This run uses the IHP SG13G2 PDK with a modified .lib file. The gates' delay, capacitance and power values were changed, so the results differ from those of the original IHP SG13G2. The other PDK files (.lef, .gds, wire RC) are unchanged.

### src/rtl/fetch_unit.sv
// Program counter, instruction fetch sequencer (IDLE/REQ/WAIT) and instruction register.
// The FSM issues one req/ack transaction per ir_load and aborts on timeout or pc_rst.
module fetch_unit #(
  parameter int              PC_W     = 16,
  parameter int              IW       = 32,
  parameter int              TIMEOUT  = 15,
  parameter logic [IW-1:0]   NOP_WORD = '0
) (
  input  logic            clk,
  input  logic            rst_f,
  input  logic            pc_rst,
  input  logic            pc_write,
  input  logic            pc_sel,
  input  logic            br_sel,
  input  logic            ir_load,
  output logic [PC_W-1:0] imem_addr,
  output logic            imem_req,
  input  logic            imem_ack,
  input  logic [IW-1:0]   imem_rdata,
  output logic [PC_W-1:0] pc_out,
  output logic [IW-1:0]   ir,
  output logic [3:0]      opcode,
  output logic [3:0]      mm,
  output logic [3:0]      rd,
  output logic [3:0]      rs,
  output logic [3:0]      rt,
  output logic [15:0]     imm,
  output logic            ir_valid,
  output logic            fetch_busy,
  output logic            fetch_err
);

  typedef enum logic [1:0] {S_IDLE, S_REQ, S_WAIT} state_t;

  state_t          state_q, state_d;
  logic [PC_W-1:0] pc_q, pc_d;
  logic [PC_W-1:0] addr_q, addr_d;
  logic [IW-1:0]   ir_q, ir_d;
  logic            valid_q, valid_d;
  logic            err_q, err_d;
  logic [7:0]      cnt_q, cnt_d;

  logic [PC_W-1:0] pc_abs;
  logic [PC_W-1:0] pc_off;

  // Branch immediate resized to the PC width: zero-extended for absolute, sign-extended for relative.
  generate
    if (PC_W <= 16) begin : g_narrow_pc
      assign pc_abs = imm[PC_W-1:0];
      assign pc_off = imm[PC_W-1:0];
    end else begin : g_wide_pc
      assign pc_abs = {{(PC_W-16){1'b0}}, imm};
      assign pc_off = {{(PC_W-16){imm[15]}}, imm};
    end
  endgenerate

  // State register
  always_ff @(posedge clk or negedge rst_f) begin
    if (!rst_f) begin
      state_q <= S_IDLE;
      pc_q    <= '0;
      addr_q  <= '0;
      ir_q    <= NOP_WORD;
      valid_q <= 1'b0;
      err_q   <= 1'b0;
      cnt_q   <= '0;
    end else begin
      state_q <= state_d;
      pc_q    <= pc_d;
      addr_q  <= addr_d;
      ir_q    <= ir_d;
      valid_q <= valid_d;
      err_q   <= err_d;
      cnt_q   <= cnt_d;
    end
  end

  // Next-state: PC update
  always_comb begin
    pc_d = pc_q;
    if (pc_rst) begin
      pc_d = '0;
    end else if (pc_write) begin
      if (!pc_sel)     pc_d = pc_q + 1'b1;
      else if (br_sel) pc_d = pc_abs;
      else             pc_d = pc_q + pc_off;
    end
  end

  // Next-state: fetch sequencer
  always_comb begin
    state_d = state_q;
    addr_d  = addr_q;
    ir_d    = ir_q;
    valid_d = valid_q;
    err_d   = err_q;
    cnt_d   = cnt_q;
    if (pc_rst) err_d = 1'b0;
    case (state_q)
      S_IDLE: begin
        // Address is the PC before any concurrent pc_write takes effect.
        if (ir_load) begin
          addr_d  = pc_q;
          valid_d = 1'b0;
          state_d = S_REQ;
        end
      end
      S_REQ: begin
        if (pc_rst) begin
          valid_d = 1'b0;
          state_d = S_IDLE;
        end else if (imem_ack) begin
          ir_d    = imem_rdata;
          valid_d = 1'b1;
          state_d = S_IDLE;
        end else begin
          cnt_d   = 8'd1;
          state_d = S_WAIT;
        end
      end
      S_WAIT: begin
        if (pc_rst) begin
          valid_d = 1'b0;
          state_d = S_IDLE;
        end else if (imem_ack) begin
          ir_d    = imem_rdata;
          valid_d = 1'b1;
          state_d = S_IDLE;
        end else if (cnt_q >= 8'(TIMEOUT)) begin
          ir_d    = NOP_WORD;
          valid_d = 1'b1;
          err_d   = 1'b1;
          state_d = S_IDLE;
        end else begin
          cnt_d = cnt_q + 8'd1;
        end
      end
      default: state_d = S_IDLE;
    endcase
  end

  // Outputs
  always_comb begin
    imem_req   = (state_q != S_IDLE);
    fetch_busy = (state_q != S_IDLE);
    imem_addr  = addr_q;
    pc_out     = pc_q;
    ir         = ir_q;
    ir_valid   = valid_q;
    fetch_err  = err_q;
    opcode     = ir_q[31:28];
    mm         = ir_q[27:24];
    rd         = ir_q[23:20];
    rs         = ir_q[19:16];
    rt         = ir_q[15:12];
    imm        = ir_q[15:0];
  end

endmodule
### config.mk
export PLATFORM = ihp-sg13g2
export DESIGN_NAME = fetch_unit
export DESIGN_NICKNAME = d
export VERILOG_FILES = /design/src/rtl/fetch_unit.sv
export SDC_FILE = /design/constraint.sdc
export NUM_CORES = 1
export LEC_CHECK = 0
export CORE_MARGIN = 35
export CORE_UTILIZATION = 45
export CTS_CLUSTER_SIZE = 7
export DETAILED_ROUTE_END_ITERATION = 12
export DONT_BUFFER_PORTS = 1
export GPL_TIMING_DRIVEN = 0
export LIB_FILES = /design/modified/sg13g2_stdcell_typ_1p20V_25C.lib
export PLACE_DENSITY_LB_ADDON = 0.05
export SLEW_MARGIN = 20
export SYNTH_ARGS = -nofsm -noshare
export SYNTH_HDL_FRONTEND = slang
export SYNTH_SLANG_ARGS = --single-unit
### constraint.sdc
create_clock -name clk -period 2.6 [get_ports clk]
set_input_delay 0.26 -clock clk [delete_from_list [all_inputs] [get_ports clk]]
set_output_delay 0.26 -clock clk [all_outputs]
set_load 0.005 [all_outputs]
### ihp-sg13g2_excerpts/config.mk
# Excerpt of ihp-sg13g2/config.mk
# A value set with ?= is a default, which the design's own settings replace.
export DONT_USE_CELLS += \
sg13g2_lgcp_1 \
sg13g2_sighold \
sg13g2_slgcp_1 \
sg13g2_dfrbp_2
export CORE_MARGIN ?= 17.5
export PLACE_DENSITY ?= 0.65
export MIN_ROUTING_LAYER    ?= Metal2
export MAX_ROUTING_LAYER    ?= Metal5
### ihp-sg13g2_excerpts/tech.lef
# Excerpt of ihp-sg13g2/lef/sg13g2_tech.lef
LAYER Metal1
  TYPE ROUTING ;
  DIRECTION HORIZONTAL ;
  PITCH 0.42 ;
  WIDTH 0.16 ;
END Metal1
LAYER Metal2
  TYPE ROUTING ;
  DIRECTION VERTICAL ;
  PITCH 0.48 ;
  WIDTH 0.20 ;
END Metal2
LAYER Metal3
  TYPE ROUTING ;
  DIRECTION HORIZONTAL ;
  PITCH 0.42 ;
  WIDTH 0.20 ;
END Metal3
LAYER Metal4
  TYPE ROUTING ;
  DIRECTION VERTICAL ;
  PITCH 0.48 ;
  WIDTH 0.20 ;
END Metal4
LAYER Metal5
  TYPE ROUTING ;
  DIRECTION HORIZONTAL ;
  PITCH 0.42 ;
  WIDTH 0.20 ;
END Metal5
# Excerpt of ihp-sg13g2/lef/sg13g2_stdcell.lef
SITE CoreSite
  CLASS CORE ;
  SIZE 0.48 BY 3.78 ;
END CoreSite
### ihp-sg13g2_excerpts/setRC.tcl
# Excerpt of ihp-sg13g2/setRC.tcl
# kohm/um and pF/um, for estimates until the routed wires are extracted.
set_layer_rc -layer Metal2 -resistance 2.53519E-03 -capacitance 1.69121E-04
set_layer_rc -layer Metal3 -resistance 1.54329E-03 -capacitance 1.82832E-04
set_layer_rc -layer Metal4 -resistance 6.31424E-04 -capacitance 1.66454E-04
set_layer_rc -layer Metal5 -resistance 6.84051E-04 -capacitance 8.57431E-05
set_wire_rc -signal -resistance 2.07259E-03 -capacitance 1.73072E-04
set_wire_rc -clock -resistance 2.48603E-03 -capacitance 1.44812E-04
### ihp-sg13g2_excerpts/modified/cells.lib
/* Modified .lib (not the original IHP SG13G2 values) */
/* Excerpt of the modified library that the flow read. Cells: for some kinds of gate, the type with
   the most instances after synthesis (run 1). Some cells of the worst setup path after synthesis
   (run 1) are included. Some of that path's arcs have their delay table, with only the index points
   near the path's slews and loads. Where several tables fit an arc's edges, the slowest sets its
   delay; tables that set no delay on this path are left out. Further tables are examples, with
   their first few index points only. Everything else is left out. */
/* /design/modified/sg13g2_stdcell_typ_1p20V_25C.lib (modified) */
library (sg13g2_stdcell_typ_1p20V_25C) {
  delay_model : table_lookup;
  capacitive_load_unit (1,pf);
  leakage_power_unit : "1pW";
  time_unit : "1ns";
  voltage_unit : "1V";
  nom_voltage : 1.2;
  power_lut_template (POWER_7x7ds1) {
    variable_1 : input_transition_time;
    variable_2 : total_output_net_capacitance;
  }
  lu_table_template (TIMING_DELAY_7x7ds1) {
    variable_1 : input_net_transition;
    variable_2 : total_output_net_capacitance;
  }
  power_lut_template (passive_POWER_7x1ds1) {
    variable_1 : input_transition_time;
  }
  cell (sg13g2_a21oi_1) {
    area : 9.072;
    cell_leakage_power : 169.426;
    pin (Y) {
      direction : "output";
      function : "!((A1*A2)+B1)";
    }
    pin (A1) {
      direction : "input";
      capacitance : 0.00343587;
      rise_capacitance : 0.00340395;
      fall_capacitance : 0.00346779;
    }
    pin (A2) {
      direction : "input";
      capacitance : 0.00347642;
      rise_capacitance : 0.00352923;
      fall_capacitance : 0.0034236;
    }
    pin (B1) {
      direction : "input";
      capacitance : 0.00328125;
      rise_capacitance : 0.00336163;
      fall_capacitance : 0.00320088;
    }
  }
  cell (sg13g2_a221oi_1) {
    area : 14.5152;
    pin (Y) {
      direction : "output";
      function : "!((A1*A2)+(B1*B2)+C1)";
      timing () {
        related_pin : "A2";
        timing_sense : negative_unate;
        timing_type : combinational;
        when : "(A1 * B1 * !B2 * !C1)";
        cell_rise (TIMING_DELAY_7x7ds1) {
          index_1 ("0.0186, 0.0966");
          index_2 ("0.001, 0.0234");
          values ( \
            "0.15658, 0.420128", \
            "0.196532, 0.46174" \
          );
        }
      }
    }
    pin (A1) {
      direction : "input";
      capacitance : 0.00338187;
      rise_capacitance : 0.00335302;
      fall_capacitance : 0.00341071;
    }
    pin (A2) {
      direction : "input";
      capacitance : 0.00342282;
      rise_capacitance : 0.00347787;
      fall_capacitance : 0.00336778;
    }
    pin (B1) {
      direction : "input";
      capacitance : 0.00333396;
      rise_capacitance : 0.00332448;
      fall_capacitance : 0.00334345;
    }
    pin (B2) {
      direction : "input";
      capacitance : 0.00344347;
      rise_capacitance : 0.00351718;
      fall_capacitance : 0.00336977;
    }
    pin (C1) {
      direction : "input";
      capacitance : 0.00325573;
      rise_capacitance : 0.00334404;
      fall_capacitance : 0.00316741;
    }
  }
  cell (sg13g2_and2_1) {
    area : 9.072;
    cell_leakage_power : 184.397;
    pin (X) {
      direction : "output";
      function : "(A*B)";
    }
    pin (A) {
      direction : "input";
      capacitance : 0.00287309;
      rise_capacitance : 0.00287514;
      fall_capacitance : 0.00287104;
    }
    pin (B) {
      direction : "input";
      capacitance : 0.00286582;
      rise_capacitance : 0.00292613;
      fall_capacitance : 0.0028055;
    }
  }
  cell (sg13g2_and3_2) {
    area : 12.7008;
    pin (X) {
      direction : "output";
      function : "(A*B*C)";
      timing () {
        related_pin : "C";
        timing_sense : positive_unate;
        timing_type : combinational;
        cell_rise (TIMING_DELAY_7x7ds1) {
          index_1 ("0.174, 0.3294");
          index_2 ("0.001, 0.0468");
          values ( \
            "0.217058, 0.327382", \
            "0.261128, 0.375606" \
          );
        }
      }
    }
    pin (A) {
      direction : "input";
      capacitance : 0.00288654;
      rise_capacitance : 0.00288232;
      fall_capacitance : 0.00289075;
    }
    pin (B) {
      direction : "input";
      capacitance : 0.00285207;
      rise_capacitance : 0.00290504;
      fall_capacitance : 0.00279911;
    }
    pin (C) {
      direction : "input";
      capacitance : 0.00285646;
      rise_capacitance : 0.00292213;
      fall_capacitance : 0.00279078;
    }
  }
  cell (sg13g2_buf_1) {
    area : 7.2576;
    cell_leakage_power : 146.722;
    pin (X) {
      direction : "output";
      function : "A";
      internal_power () {
        related_pin : "A";
        rise_power (POWER_7x7ds1) {
          index_1 ("0.0186, 0.0966, 0.174");
          index_2 ("0.001, 0.0234, 0.039");
          values ( \
            "0.00628586, 0.00673686, 0.00672528", \
            "0.00598735, 0.00635702, 0.0064415", \
            "0.00602914, 0.00630033, 0.00630981" \
          );
        }
      }
    }
    pin (A) {
      direction : "input";
      capacitance : 0.00242183;
      rise_capacitance : 0.00245322;
      fall_capacitance : 0.00239043;
    }
  }
  cell (sg13g2_buf_8) {
    area : 23.5872;
    pin (X) {
      direction : "output";
      function : "A";
      timing () {
        related_pin : "A";
        timing_sense : positive_unate;
        timing_type : combinational;
        cell_rise (TIMING_DELAY_7x7ds1) {
          index_1 ("0.0186, 0.0966");
          index_2 ("0.001, 0.1872, 0.312");
          values ( \
            "0.084923, 0.195641, 0.262319", \
            "0.142391, 0.254896, 0.321348" \
          );
        }
      }
    }
    pin (A) {
      direction : "input";
      capacitance : 0.00916538;
      rise_capacitance : 0.00931847;
      fall_capacitance : 0.00901231;
    }
  }
  cell (sg13g2_dfrbpq_1) {
    area : 48.9888;
    cell_leakage_power : 1031.24;
    pin (Q) {
      direction : "output";
      function : "IQ";
      timing () {
        related_pin : "CLK";
        timing_sense : non_unate;
        timing_type : rising_edge;
        cell_rise (TIMING_DELAY_7x7ds1) {
          index_1 ("0.0186, 0.0966");
          index_2 ("0.001, 0.0234");
          values ( \
            "0.148496, 0.210478", \
            "0.184189, 0.246717" \
          );
        }
      }
    }
    pin (CLK) {
      direction : "input";
      capacitance : 0.00235423;
      rise_capacitance : 0.00252395;
      fall_capacitance : 0.00215622;
      internal_power () {
        rise_power (passive_POWER_7x1ds1) {
          index_1 ("0.0186, 0.0966, 0.174");
          values ( \
            "0.0119305, 0.0115133, 0.0115419" \
          );
        }
      }
    }
    pin (D) {
      direction : "input";
      capacitance : 0.00120668;
      rise_capacitance : 0.0011981;
      fall_capacitance : 0.00121526;
    }
    pin (RESET_B) {
      direction : "input";
      capacitance : 0.00432366;
      rise_capacitance : 0.0043321;
      fall_capacitance : 0.00431662;
    }
    ff (IQ,IQN) {
      clear : "RESET_B'";
      clocked_on : "CLK";
      next_state : "D";
    }
  }
  cell (sg13g2_inv_1) {
    area : 5.4432;
    cell_leakage_power : 106.475;
    pin (Y) {
      direction : "output";
      function : "!(A)";
      timing () {
        related_pin : "A";
        timing_sense : negative_unate;
        timing_type : combinational;
        cell_rise (TIMING_DELAY_7x7ds1) {
          index_1 ("0.0186, 0.0966, 0.174");
          index_2 ("0.001, 0.0234");
          values ( \
            "0.0341374, 0.140929", \
            "0.0661234, 0.211449", \
            "0.0821024, 0.26731" \
          );
        }
      }
    }
    pin (A) {
      direction : "input";
      capacitance : 0.00232263;
      rise_capacitance : 0.00236455;
      fall_capacitance : 0.00228073;
    }
  }
  cell (sg13g2_mux2_1) {
    area : 18.144;
    cell_leakage_power : 337.484;
    pin (X) {
      direction : "output";
      function : "(!S*A0)+(S*A1)";
      timing () {
        related_pin : "S";
        timing_sense : positive_unate;
        timing_type : combinational;
        when : "(!A0 * A1)";
        cell_fall (TIMING_DELAY_7x7ds1) {
          index_1 ("0.0186, 0.0966");
          index_2 ("0.001, 0.0234");
          values ( \
            "0.104984, 0.16888", \
            "0.134558, 0.198675" \
          );
        }
      }
    }
    pin (A0) {
      direction : "input";
      capacitance : 0.00247469;
      rise_capacitance : 0.00251248;
      fall_capacitance : 0.00243689;
    }
    pin (A1) {
      direction : "input";
      capacitance : 0.0025673;
      rise_capacitance : 0.00260494;
      fall_capacitance : 0.00252966;
    }
    pin (S) {
      direction : "input";
      capacitance : 0.00449478;
      rise_capacitance : 0.00453597;
      fall_capacitance : 0.00445359;
    }
  }
  cell (sg13g2_nand3_1) {
    area : 9.072;
    cell_leakage_power : 113.34;
    pin (Y) {
      direction : "output";
      function : "!(A*B*C)";
      timing () {
        related_pin : "C";
        timing_sense : negative_unate;
        timing_type : combinational;
        cell_rise (TIMING_DELAY_7x7ds1) {
          index_1 ("0.0186, 0.0966");
          index_2 ("0.001, 0.0234");
          values ( \
            "0.0282479, 0.0863047", \
            "0.0555782, 0.125633" \
          );
        }
      }
    }
    pin (A) {
      direction : "input";
      capacitance : 0.00316775;
      rise_capacitance : 0.00320731;
      fall_capacitance : 0.00312818;
    }
    pin (B) {
      direction : "input";
      capacitance : 0.00331044;
      rise_capacitance : 0.0034264;
      fall_capacitance : 0.00319448;
    }
    pin (C) {
      direction : "input";
      capacitance : 0.00327709;
      rise_capacitance : 0.00341028;
      fall_capacitance : 0.0031439;
    }
  }
  cell (sg13g2_nor2_1) {
    area : 7.2576;
    cell_leakage_power : 149.262;
    pin (Y) {
      direction : "output";
      function : "!(A+B)";
      timing () {
        related_pin : "A";
        timing_sense : negative_unate;
        timing_type : combinational;
        cell_rise (TIMING_DELAY_7x7ds1) {
          index_1 ("0.0186, 0.0966, 0.174");
          index_2 ("0.001, 0.0234");
          values ( \
            "0.0562102, 0.231709", \
            "0.0879182, 0.273414", \
            "0.105147, 0.309803" \
          );
        }
      }
    }
    pin (A) {
      direction : "input";
      capacitance : 0.00240214;
      rise_capacitance : 0.00237962;
      fall_capacitance : 0.00242465;
    }
    pin (B) {
      direction : "input";
      capacitance : 0.00230606;
      rise_capacitance : 0.00236429;
      fall_capacitance : 0.00224782;
    }
  }
  cell (sg13g2_o21ai_1) {
    area : 9.072;
    cell_leakage_power : 235.55;
    pin (Y) {
      direction : "output";
      function : "!((A1+A2)*B1)";
      timing () {
        related_pin : "A2";
        timing_sense : negative_unate;
        timing_type : combinational;
        cell_rise (TIMING_DELAY_7x7ds1) {
          index_1 ("0.0186, 0.0966");
          index_2 ("0.001, 0.0234");
          values ( \
            "0.0859712, 0.318055", \
            "0.129209, 0.370428" \
          );
        }
      }
      internal_power () {
        related_pin : "B1";
        rise_power (POWER_7x7ds1) {
          index_1 ("0.0186, 0.0966");
          index_2 ("0.001, 0.0234, 0.039");
          values ( \
            "0.001519, 0.00197964, 0.0019728", \
            "0.00138144, 0.00176794, 0.00180289" \
          );
        }
      }
    }
    pin (A1) {
      direction : "input";
      capacitance : 0.00266352;
      rise_capacitance : 0.0027367;
      fall_capacitance : 0.00259035;
    }
    pin (A2) {
      direction : "input";
      capacitance : 0.00263907;
      rise_capacitance : 0.00278676;
      fall_capacitance : 0.00249139;
    }
    pin (B1) {
      direction : "input";
      capacitance : 0.00253561;
      rise_capacitance : 0.0026067;
      fall_capacitance : 0.00246452;
    }
  }
  cell (sg13g2_or2_1) {
    area : 9.072;
    cell_leakage_power : 242.428;
    pin (X) {
      direction : "output";
      function : "(A+B)";
    }
    pin (A) {
      direction : "input";
      capacitance : 0.00266625;
      rise_capacitance : 0.00265604;
      fall_capacitance : 0.00267645;
    }
    pin (B) {
      direction : "input";
      capacitance : 0.00248089;
      rise_capacitance : 0.00253688;
      fall_capacitance : 0.00242489;
    }
  }
  cell (sg13g2_or2_2) {
    area : 10.8864;
    pin (X) {
      direction : "output";
      function : "(A+B)";
      timing () {
        related_pin : "B";
        timing_sense : positive_unate;
        timing_type : combinational;
        cell_rise (TIMING_DELAY_7x7ds1) {
          index_1 ("0.0186, 0.0966, 0.174");
          index_2 ("0.001, 0.0468");
          values ( \
            "0.0701921, 0.149856", \
            "0.114569, 0.195352", \
            "0.143885, 0.227037" \
          );
        }
      }
    }
    pin (A) {
      direction : "input";
      capacitance : 0.00265258;
      rise_capacitance : 0.00263992;
      fall_capacitance : 0.00266525;
    }
    pin (B) {
      direction : "input";
      capacitance : 0.00246632;
      rise_capacitance : 0.00252291;
      fall_capacitance : 0.00240972;
    }
  }
  cell (sg13g2_xnor2_1) {
    area : 14.5152;
    cell_leakage_power : 440.173;
    pin (Y) {
      direction : "output";
      function : "!(A^B)";
      timing () {
        related_pin : "A";
        timing_sense : non_unate;
        timing_type : combinational;
        cell_rise (TIMING_DELAY_7x7ds1) {
          index_1 ("0.0186, 0.0966");
          index_2 ("0.001, 0.0234");
          values ( \
            "0.0511323, 0.17523", \
            "0.0770215, 0.205468" \
          );
        }
      }
    }
    pin (A) {
      direction : "input";
      capacitance : 0.00607153;
      rise_capacitance : 0.00610738;
      fall_capacitance : 0.00603569;
    }
    pin (B) {
      direction : "input";
      capacitance : 0.00549537;
      rise_capacitance : 0.00551838;
      fall_capacitance : 0.00547237;
    }
  }
}
Results with the modified .lib:
After elaboration in Yosys (flattened, before gate mapping)
Index checks and enable logic that the tools add are counted. W data, S select, Z words.

Flip-flop bits (word level): 76. Bits in latches: 0. RAM bits: 0. Bits in read-only memories: 0. Input port bits: 40. Output and inout port bits: 104. Memories kept: 0.

Add/sub/neg operators: 3. Multiply operators: 0. Div/mod/pow operators: 0. $lt $le $gt $ge: 1. Eq/ne operators: 12. Shifts and indexed selects: 0. Multiplexer cells: 35. Bitwise logic cells: 0. Reduce and logical (&&, ||, !) cells: 10.

Operators by type and width (number): $mux W32 (5); $mux W16 (4); $pmux W32 S2 (1); $mux W8 (5); $add A16 B1 Y16 const B (1); $add A16 B16 Y16 (1); $pmux W8 S2 (1); $ne A2 B2 Y1 const B (7); $mux W2 (6); $mux W1 (11); $add A8 B1 Y8 const B (1); $ge A8 B4 Y1 const B (1); $ne A3 B3 Y1 const B (2); $pmux W2 S3 (1); $reduce_and A6 Y1 (1); $reduce_bool A2 Y1 (3); $reduce_and A5 Y1 (1); $ne A4 B4 Y1 const B (1); $reduce_and A2 Y1 (2); $reduce_and A4 Y1 (1); $pmux W1 S3 (1); $reduce_bool A3 Y1 (1); $eq A2 B1 Y1 const B (1); $eq A2 B2 Y1 const B (1); $logic_not A2 Y1 (1).

Logic depth before layout (Yosys ltp)
Gate-level depths: netlist (run 1).

Depth in word-level cells: 5. Gate-level depth with buffers: 12.

Worst setup path before layout (run 1)
OpenSTA, ideal clock, no wires.

Kind: reg-to-reg. Start: register ir_q[0], in the netlist ir[0]. End: register pc_q[11], in the netlist pc_out[11]. Arrival time: 1.905 ns. Required time: 2.487 ns. Path slack: 0.582 ns. Cell stages (with the launch flop): 12. Path buffers: 1. Path through: dfrbpq_1 -> buf_8 -> a21oi_2 -> a221oi_1 -> and3_2 -> or2_2 -> a21oi_2 -> o21ai_1 -> a21oi_1 -> mux2_1 -> or4_1 -> nand3_1.

Longest elaborated chain between the ends: 5.

RTL lines: from (decl) (RTL line 38) `logic [IW-1:0] ir_q, ir_d;`; from (signal assigned) (RTL line 71) `ir_q <= ir_d;`; $add A16 B16 Y16 (RTL line 86) `else pc_d = pc_q + pc_off;`; $mux W16 (RTL line 85) `else if (br_sel) pc_d = pc_abs;`; $mux W16 (RTL line 84) `if (!pc_sel) pc_d = pc_q + 1'b1;`; $mux W16 (RTL line 83) `end else if (pc_write) begin`; $mux W16 (RTL line 81) `if (pc_rst) begin`; to (signal assigned) (RTL line 69) `pc_q <= pc_d;`; to (decl) (RTL line 36) `logic [PC_W-1:0] pc_q, pc_d;`.

No other way between the ends. The select of a mux whose other input is x is not followed. A chain may end at the register's enable or synchronous reset.

Worst setup path after layout (run 1)
Start: register pc_q[0], in the netlist pc_out[0]. End: register pc_q[14], in the netlist pc_out[14].

Longest elaborated chain between the ends: 5.

RTL lines (RTL line): $add A16 B16 Y16 (86); $mux W16 (85); $mux W16 (*) (84); $mux W16 (*) (83); $mux W16 (*) (81).

Every way passes the cells marked *; elsewhere a longest branch is shown, timed or not. The select of a mux whose other input is x is not followed.

Cells and area after synthesis (run 1), for the excerpt's cell types
Cells by type: dfrbpq_1 (number 76, total area 3723.1 um^2); o21ai_1 (number 71, total area 644.1 um^2); buf_1 (number 64, total area 464.5 um^2); nand3_1 (number 47, total area 426.4 um^2); inv_1 (number 43, total area 234.1 um^2); nor2_1 (number 38, total area 275.8 um^2); a21oi_1 (number 25, total area 226.8 um^2); xnor2_1 (number 22, total area 319.3 um^2); mux2_1 (number 11, total area 199.6 um^2); and2_1 (number 10, total area 90.7 um^2); a221oi_1 (number 9, total area 130.6 um^2); buf_8 (number 8, total area 188.7 um^2); or2_1 (number 6, total area 54.4 um^2); and3_2 (number 2, total area 25.4 um^2); or2_2 (number 2, total area 21.8 um^2); other types (22) (number 128, total area 1291.5 um^2); total (number 562, total area 8316.9 um^2).

Slew, load and delay along the worst setup path after synthesis (run 1)
OpenSTA, ideal clock, no wires.

Kind: reg-to-reg. Launch clock arrival: 0.0000 ns.

Arcs: dfrbpq_1 (timing arc CLK to Q, edge in and out rise to rise, input slew 0.0000 ns, load 0.0168 pF, arc delay 0.1835 ns, output arrival 0.1835 ns); buf_8 (timing arc A to X, edge in and out rise to rise, input slew 0.0738 ns, load 0.0258 pF, arc delay 0.1405 ns, output arrival 0.3240 ns); a21oi_2 (timing arc A2 to Y, edge in and out rise to fall, input slew 0.0438 ns, load 0.0059 pF, arc delay 0.0797 ns, output arrival 0.4037 ns); a221oi_1 (timing arc A2 to Y, edge in and out fall to rise, input slew 0.0672 ns, load 0.0120 pF, arc delay 0.3111 ns, output arrival 0.7148 ns); and3_2 (timing arc C to X, edge in and out rise to rise, input slew 0.2874 ns, load 0.0131 pF, arc delay 0.2791 ns, output arrival 0.9939 ns); or2_2 (timing arc B to X, edge in and out rise to rise, input slew 0.0697 ns, load 0.0121 pF, arc delay 0.1187 ns, output arrival 1.1126 ns); a21oi_2 (timing arc A1 to Y, edge in and out rise to fall, input slew 0.0468 ns, load 0.0080 pF, arc delay 0.0814 ns, output arrival 1.1940 ns); o21ai_1 (timing arc A2 to Y, edge in and out fall to rise, input slew 0.0757 ns, load 0.0090 pF, arc delay 0.2034 ns, output arrival 1.3974 ns); a21oi_1 (timing arc A2 to Y, edge in and out rise to fall, input slew 0.1913 ns, load 0.0044 pF, arc delay 0.1489 ns, output arrival 1.5463 ns); mux2_1 (timing arc S to X, edge in and out fall to fall, input slew 0.0878 ns, load 0.0056 pF, arc delay 0.1444 ns, output arrival 1.6907 ns); or4_1 (timing arc D to X, edge in and out fall to fall, input slew 0.0416 ns, load 0.0031 pF, arc delay 0.1754 ns, output arrival 1.8662 ns); nand3_1 (timing arc C to Y, edge in and out fall to rise, input slew 0.0477 ns, load 0.0012 pF, arc delay 0.0390 ns, output arrival 1.9052 ns).

Arrival time: 1.9052 ns. Required time: 2.4869 ns. Path slack: 0.5817 ns.

Results with the modified .lib:
==> impl_results.md, run 1 <==
- Compound-cell area share of the yosys netlist: 0.1450
- Worst Clk Skew: between 0.01 and 0.015 ns
- Final cycle utilization of the critical path: 0.9174
- Final HPWL from detailed placement: 17490 um
- Peak supply drop: 3.730 mV
- Clk sink count: 76
- Setup slack of the critical path after layout: 0.2147 ns
- Maximum fanout encountered on the critical timing path: 8
- Cell types with the largest area share after synthesis: sg13g2_dfrbpq_1, sg13g2_o21ai_1, sg13g2_buf_1
- Clock insertion delay at the later pin of the skew report: approximately 0.56 ns
- Number of fill cells: ~1000
- Most used flip-flop cell after synthesis: sg13g2_dfrbpq_1
- Total overflow reported by the global router: 0
- Unique masters post-synth: 37
- Floorplan die area: roughly 0.042 mm2
- Portion of total power attributed to sequential cells: 0.592
- Final setup viols: 0
- Minimum setup slack among reg-to-reg paths: ~0.21 ns
- Sequential cell area fraction in the yosys report: 0.4477
- Maximum level of the CTS H-tree: 4
- Class of the most critical setup path: register to register
- Count of pins on the block boundary: between 100 and 150
- Final std cells w/o fill: around 650
- Post-route Metal2 wirelength: 11500 um
- Finished Core Util: 0.5352
- Number of gates on the worst path with buffers counted: 13
- Total clock buffers created by CTS: 17
- Simple logic cell fraction of the synthesized area: 0.2175
- Tmin final: 2.385 ns
- Worst Hold Margin: between 0.04 and 0.05 ns
- Standard cell with the maximum stage delay on the critical path: sg13g2_dfrbpq_1
- Initial core utilization: 0.4628
- Setup WS pre-CTS: -0.04911 ns
- Area added between synthesis and finish: 15.64%
- Most repeated cell in the gate-level netlist after synthesis: sg13g2_dfrbpq_1
- Max-fanout violation count: 2
- Worst setup path startpoint: pc_out[0]
- Routed length per instance: ~34 um
- CP Cell Sequence: buf_8 > buf_2 > and4_1 > and2_1 > nand2_2 > nor2_2 > and3_2 > buf_2 > and3_1 > nand2_1 > nor4_1 > nor2b_1 > o21ai_1
- Reg-to-reg endpoint: pc_out[14]
- Fraction of synthesized cell area in xor and xnor cells: 0.04363
- Tap Cells: 0
- Sequential standard cell area: around 0.0037 mm2
- Number of cells on the worst reg-to-reg path: 13
- Maximum number of pins on one net before global-route repair: 77
- Worst setup endpoint: pc_out[14]
- Register clock-pin slew on the reported worst setup and hold paths: roughly 0.060 ns
- Nets: roughly 690
- Number of cells on the worst hold path: 4
- Fin. max-slew vios: 0
- RSZ-0062 raised after global routing: no
- Count of yosys warnings during synthesis: 1
- Placer's final routability congestion estimate: 0.5610
- WP data arrival: 2.81 ns
- Die W: ~210 um
- Synth Instances: approximately 560
- Share of the synthesized area in the top cell type: 0.4477
- DRC violations left: 0
- Area leader, netlist: sg13g2_dfrbpq_1
- Placeable core region: around 0.018 mm2
- Static leakage power: between 1 and 1.5 uW
- Vias in the first global route: between 4000 and 5000
- Endpoint kind of the worst setup timing path: register
- Type of the most critical hold path: input pin to register
- Cell types with the highest counts after synthesis: sg13g2_dfrbpq_1, sg13g2_o21ai_1, sg13g2_buf_1, sg13g2_nand3_1, sg13g2_inv_1
- Clock tree from TritonCTS: done
- Rows: 35
- Post-Route WL: 22340 um
- Endpoints failing hold: 0
- Buffering stage count on the worst path with inverters included: 3
- Worst R2R Start: pc_out[0]
- Total standard cell area after synthesis: ~0.0083 mm2
- Metal3 routed wirelength: 10110 um
- Vias post-DR: 4121
- Number of synthesized register bits: between 70 and 80
- Post-Syn Area per Cell: approximately 15 um2
- Initial antenna violation count: 0
- Count of port buffers added during placement: 0
- Share of cell area taken by muxes after synthesis: 0.02400
- Fraction of layout cells with a size suffix above 1: 0.08937
- Critical Path Most Common Cell: sg13g2_buf_2
- Power per standard cell area: approximately 380 mW/mm2
- Height of the chip: between 200 and 250 um
- CP Data Required Time: slightly above 3 ns
- Combinational family with the most area after synthesis: simple AND/OR/NAND/NOR gates
- Count of nets left with antenna violations after detail routing: 0
- Combinational fraction of design power: 0.176
- Type of origin of the critical path: register
- MaxCap Viol Count: 0
- Run status: finished with violations
- Via density per instance: roughly 6.3
- Top routing layer in use: Metal5
- Slew at the pin closest to its max-slew limit: between 0.3 and 0.4 ns
- Gate family responsible for the most delay along the worst path: simple AND/OR/NAND/NOR gates
- Routed wire length on Metal4: between 700 and 800 um
- Maximum count of clock buffers along a single path: 2
- Combined global-route utilization of all metal layers: 0.06996
- Highest achievable clock rate: 419.2 MHz
- Critical path's largest stage delay: ~0.26 ns
- Antenna Diode Count: 0
- Global-route wire length before repair: roughly 33000 um
- HP Start: pc_rst
- Post-layout total power: 3666 uW
- Placed Cells incl. Taps: roughly 590
- Cell internal power dissipation: about 2800 uW
- Fraction of power spent switching nets: 0.2299
- Switching power: roughly 840 uW
- Violated checks: fanout limit
- Clock root buffer: sg13g2_buf_4
- Footprint of the multi-input gates: between 0.003 and 0.004 mm2
- Relative slew slack: 0.8518
- Net count after synthesis: 602
- Part of the power in the clock network: 0.232
- Detailed Route Iter0 Violations: about 280
- Pre-antenna DRT Iters: 4
cells in the final DEF, fill, tap and decap left out, drive strengths merged:
cell         instances
nand2b               9
nor2                40
o21ai               71
nor2b                5
nand4                8
a221oi               9
a22oi                9
and2                10
inv                 49
nand3               47
xnor2               22
dfrbpq              76
xor2                 3
a21o                 5
nand2               40
nor4                 5
and3                 5
or3                  5
a21oi               28
nor3                10
nand3b               2
mux2                11
or2                  8
dlygate4sd3         37
and4                 3
buf                129
or4                  3
worst register-to-register path: stages, from the launching register on:
cell	delay, ns
sg13g2_dfrbpq_1	0.26
sg13g2_buf_8	0.17
sg13g2_buf_2	0.18
sg13g2_and4_1	0.25
sg13g2_and2_1	0.16
sg13g2_nand2_2	0.12
sg13g2_nor2_2	0.14
sg13g2_and3_2	0.20
sg13g2_buf_2	0.16
sg13g2_and3_1	0.19
sg13g2_nand2_1	0.05
sg13g2_nor4_1	0.20
sg13g2_nor2b_1	0.09
sg13g2_o21ai_1	0.08
metrics by stage:
stage               TNS, ns  area, um2
global route              0       9618
floorplan                 0       8317
CTS                       0       9513
finish                    0       9618
global placement          0       8317
detailed placement  -0.1521       8513
worst min path at each step:
stage,endpoint,slack [ns]
6_report,cnt_q[2],0.04
3_5_place_dp,cnt_q[7],0.27
5_1_grt,cnt_q[1],0.06
3_3_place_gp,cnt_q[5],0.27
2_1_floorplan,cnt_q[7],0.26
4_1_cts,cnt_q[0],-0.17
power groups by stage:
| stage | Sequential, uW | Clock, uW | Combinational (uW) |
|---|---|---|---|
| 2_1_floorplan | 2120 | 0 | 449 |
| 3_3_place_gp | 2210 | 0 | 567 |
| 3_5_place_dp | 2210 | 0 | 589 |
| 4_1_cts | 2190 | 877 | 628 |
| 5_1_grt | 2210 | 928 | 726 |
| 6_report | 2170 | 851 | 646 |
metal layers:
metal	vias to the layer above	GRT usage
Metal5	-	0
Metal4	2	0.002476
Metal3	107	0.1121
Metal2	1920	0.1717
Metal1	2092	-
kinds of logic (layout without fill, tap and decap cells):
logic type             count (synthesis)  in the layout
multiplexers                          11             11
AO/OA/AOI/OAI                        122            122
flip-flops                            76             76
XOR/XNOR                              25             25
buffers and inverters                128            215
AND/OR/NAND/NOR                      200            200
registers in the layout (all words and copies together) (netlist names):
| signal | flops |
|---|---|
| state_q | 2 |
| pc_out | 16 |
| ir_valid | 1 |
| cnt_q | 8 |
| fetch_err | 1 |
| imem_addr | 16 |
| ir | 32 |
area by class of cell:
type                       count  share of cell area
clock buffer                  21             0.04377
timing repair buffer          66             0.08979
sequential                    76              0.3873
inverter                      49             0.02886
multi-input combinational    358              0.3735
buffer                        79             0.07678
what timing repair did:
item	in CTS	in global routing
resized for setup	0	7
setup buffers	1	0
hold buffers	35	3
setup endpoints to repair	5	10
hold endpoints to repair	118	77
pin swaps	1	4
(Power assumes the default switching activity.)
==> run 2: changes to the inputs <==
RECOVER_POWER = 25   (was unset)
Results with the modified .lib:
==> run 2 against run 1 <==
Compared with the run above: the run still ends with fanout limit unresolved; final cell count stayed put; worst hold slack about the same; register-to-register slack about the same; clock skew barely moved; wire length barely moved; power is essentially flat; via count shrank 0.49%.
==> impl_results.md, run 2 (synthesis results as in run 1) <==
- Number of fill cells: 1008 (+0.20%)
- Placer's final routability congestion estimate: 0.5610 (unchanged)
- Total clock buffers created by CTS: 17 (unchanged)
- Peak supply drop: 3.732 mV (about the same)
- Fraction of layout cells with a size suffix above 1: 0.08937 (unchanged)
- Rows: 35 (unchanged)
- Clock insertion delay at the later pin of the skew report: 0.56 ns (about the same)
- Class of the most critical setup path: register to register
- Combined global-route utilization of all metal layers: 0.06996 (unchanged)
- Floorplan die area: 0.04242 mm2 (unchanged)
- Tmin final: 2.374 ns (-0.01136 ns)
- Final setup viols: 0 (unchanged)
- Relative slew slack: 0.4287 (-0.4230)
- Placeable core region: 0.01797 mm2 (unchanged)
- Detailed Route Iter0 Violations: 264 (-7.0%)
- Endpoints failing hold: 0 (unchanged)
- Sequential standard cell area: 0.003725 mm2 (unchanged)
- Number of flip-flops in the largest register: 32 (unchanged)
- Worst Clk Skew: 0.01399 ns (+0.00001470 ns)
- Maximum fanout encountered on the critical timing path: 8 (unchanged)
- Setup WS pre-CTS: -0.04911 ns (unchanged)
- Count of port buffers added during placement: 0 (unchanged)
- Total overflow reported by the global router: 0 (unchanged)
- Area added between synthesis and finish: 15.21%
- Initial antenna violation count: 0 (unchanged)
- CP Data Required Time: 3.03 ns (about the same)
- Global-route wire length before repair: 32620 um (unchanged)
- Count of nets left with antenna violations after detail routing: 0 (unchanged)
- Final HPWL from detailed placement: 17490 um (unchanged)
- MaxCap Viol Count: 0 (unchanged)
- Antenna Diode Count: 0 (unchanged)
- Endpoint kind of the worst setup timing path: register
- Maximum number of pins on one net before global-route repair: 77 (unchanged)
- Setup slack of the critical path after layout: 0.2261 ns (+0.01136 ns)
- Top library cells by usage in the layout, fill and taps aside: sg13g2_buf_1, sg13g2_dfrbpq_1, sg13g2_o21ai_1
- Initial core utilization: 0.4628 (unchanged)
- Final std cells w/o fill: 649 (unchanged)
- Power per standard cell area: 382.6 mW/mm2 (+0.39%)
- Highest achievable clock rate: 421.2 MHz (+0.48%)
- Run status: finished with violations
- Clock root buffer: sg13g2_buf_4
- Via density per instance: 6.319 (-0.49%)
- Vias in the first global route: 4169 (unchanged)
- Commonest non-fill, non-tap cell in the layout: sg13g2_buf_1
- RSZ-0062 raised after global routing: no
- Clk sink count: 76 (unchanged)
- Maximum level of the CTS H-tree: 4 (unchanged)
- Final cycle utilization of the critical path: 0.9130 (-0.004368)
- Violated checks: fanout limit
- Slew at the pin closest to its max-slew limit: 1.432 ns (+1.061 ns)
- Max-fanout violation count: 2 (unchanged)
- Fin. max-slew vios: 0 (unchanged)
- DRC violations left: 0 (unchanged)
- Routed length per instance: 34.41 um (about the same)
- Height of the chip: 206.0 um (unchanged)
- WP data arrival: 2.80 ns (about the same)
- Count of pins on the block boundary: 144 (unchanged)
- Nets: 687 (unchanged)
- Die W: 206.0 um (unchanged)
- Static leakage power: 1.157 uW (+0.29%)
- Vias post-DR: 4101 (-0.49%)
- Footprint of the multi-input gates: 0.003593 mm2 (unchanged)
- Placed Cells incl. Taps: 589 (unchanged)
- Clock tree from TritonCTS: done
- Type of origin of the critical path: register
- Register clock-pin slew on the reported worst setup and hold paths: 0.06 ns (about the same)
- Post-Route WL: 22330 um (about the same)
- Tap Cells: 0 (unchanged)
- Type of the most critical hold path: input pin to register
- Maximum count of clock buffers along a single path: 2 (unchanged)
- Pre-antenna DRT Iters: 4 (unchanged)
[run 2: cell types whose count changed in the layout (fill, tap and decap cells not counted)]
cell,delta
sg13g2_buf_16,-1
sg13g2_buf_2,+1
[run 2: worst paths after layout]
check,from,depth (start not counted),to,slack [ns]
worst max-delay path,pc_out[0],13,pc_out[14],0.23
worst min register to register,cnt_q[7],1,cnt_q[7],0.28
worst min-delay path,pc_rst,4,cnt_q[2],0.04
worst max register to register,pc_out[0],13,pc_out[14],0.23
min in group asynchronous,rst_f,2,state_q[1],1.69
max in group asynchronous,rst_f,2,pc_out[7],0.85
[run 2: where the power goes]
part	internal (uW)	switching [uW]	total (uW)
Sequential	1990	184	2170
Clock	542	308	851
Combinational	292	350	642
[run 2: per-stage QoR]
| stage | utilization | instance area [um2] | hold WS, ns | power, uW | TNS [ns] |
|---|---|---|---|---|---|
| after floorplan | - | 8317 | 0.2564 | 2566 | 0 |
| after global placement | 0.4628 | 8317 | 0.2702 | 2778 | 0 |
| after detailed placement | 0.4737 | 8513 | 0.2693 | 2802 | -0.1521 |
| after CTS | 0.5293 | 9513 | -0.1747 | 3691 | 0 |
| after global routing | 0.5332 | 9582 | 0.06422 | 3862 | 0 |
| final | 0.5332 | 9582 | 0.04216 | 3666 | 0 |
[run 2: repair_timing]
item,CTS,global route
endpoints found under the setup margin,5,10
pin swaps,1,4
endpoints found under the hold margin,118,77
hold buffers,35,3
setup buffers,1,0
resized for setup,0,7
[run 2: routing by layer]
layer / vias up / GRT usage / wire [um]
Metal1: 2092 / - / -
Metal3: 99 / 0.1121 / 10130
Metal4: 2 / 0.002476 / 751
Metal5: - / 0 / 0
Metal2: 1908 / 0.1717 / 11450
[run 2: critical path: stages, from the launching register on]
cell	delay [ns]
sg13g2_dfrbpq_1	0.26
sg13g2_buf_8	0.17
sg13g2_buf_2	0.18
sg13g2_and4_1	0.25
sg13g2_and2_1	0.16
sg13g2_nand2_2	0.12
sg13g2_nor2_2	0.14
sg13g2_and3_2	0.20
sg13g2_buf_2	0.16
sg13g2_and3_1	0.19
sg13g2_nand2_1	0.05
sg13g2_nor4_1	0.19
sg13g2_nor2b_1	0.09
sg13g2_o21ai_1	0.08
[run 2: final cells by class]
class | instances | area share
multi-input cells | 358 | 0.3749
flip-flops and latches | 76 | 0.3888
clock buffers | 21 | 0.04393
repair buffers | 66 | 0.08635
plain buffers | 79 | 0.07707
inverters | 49 | 0.02897
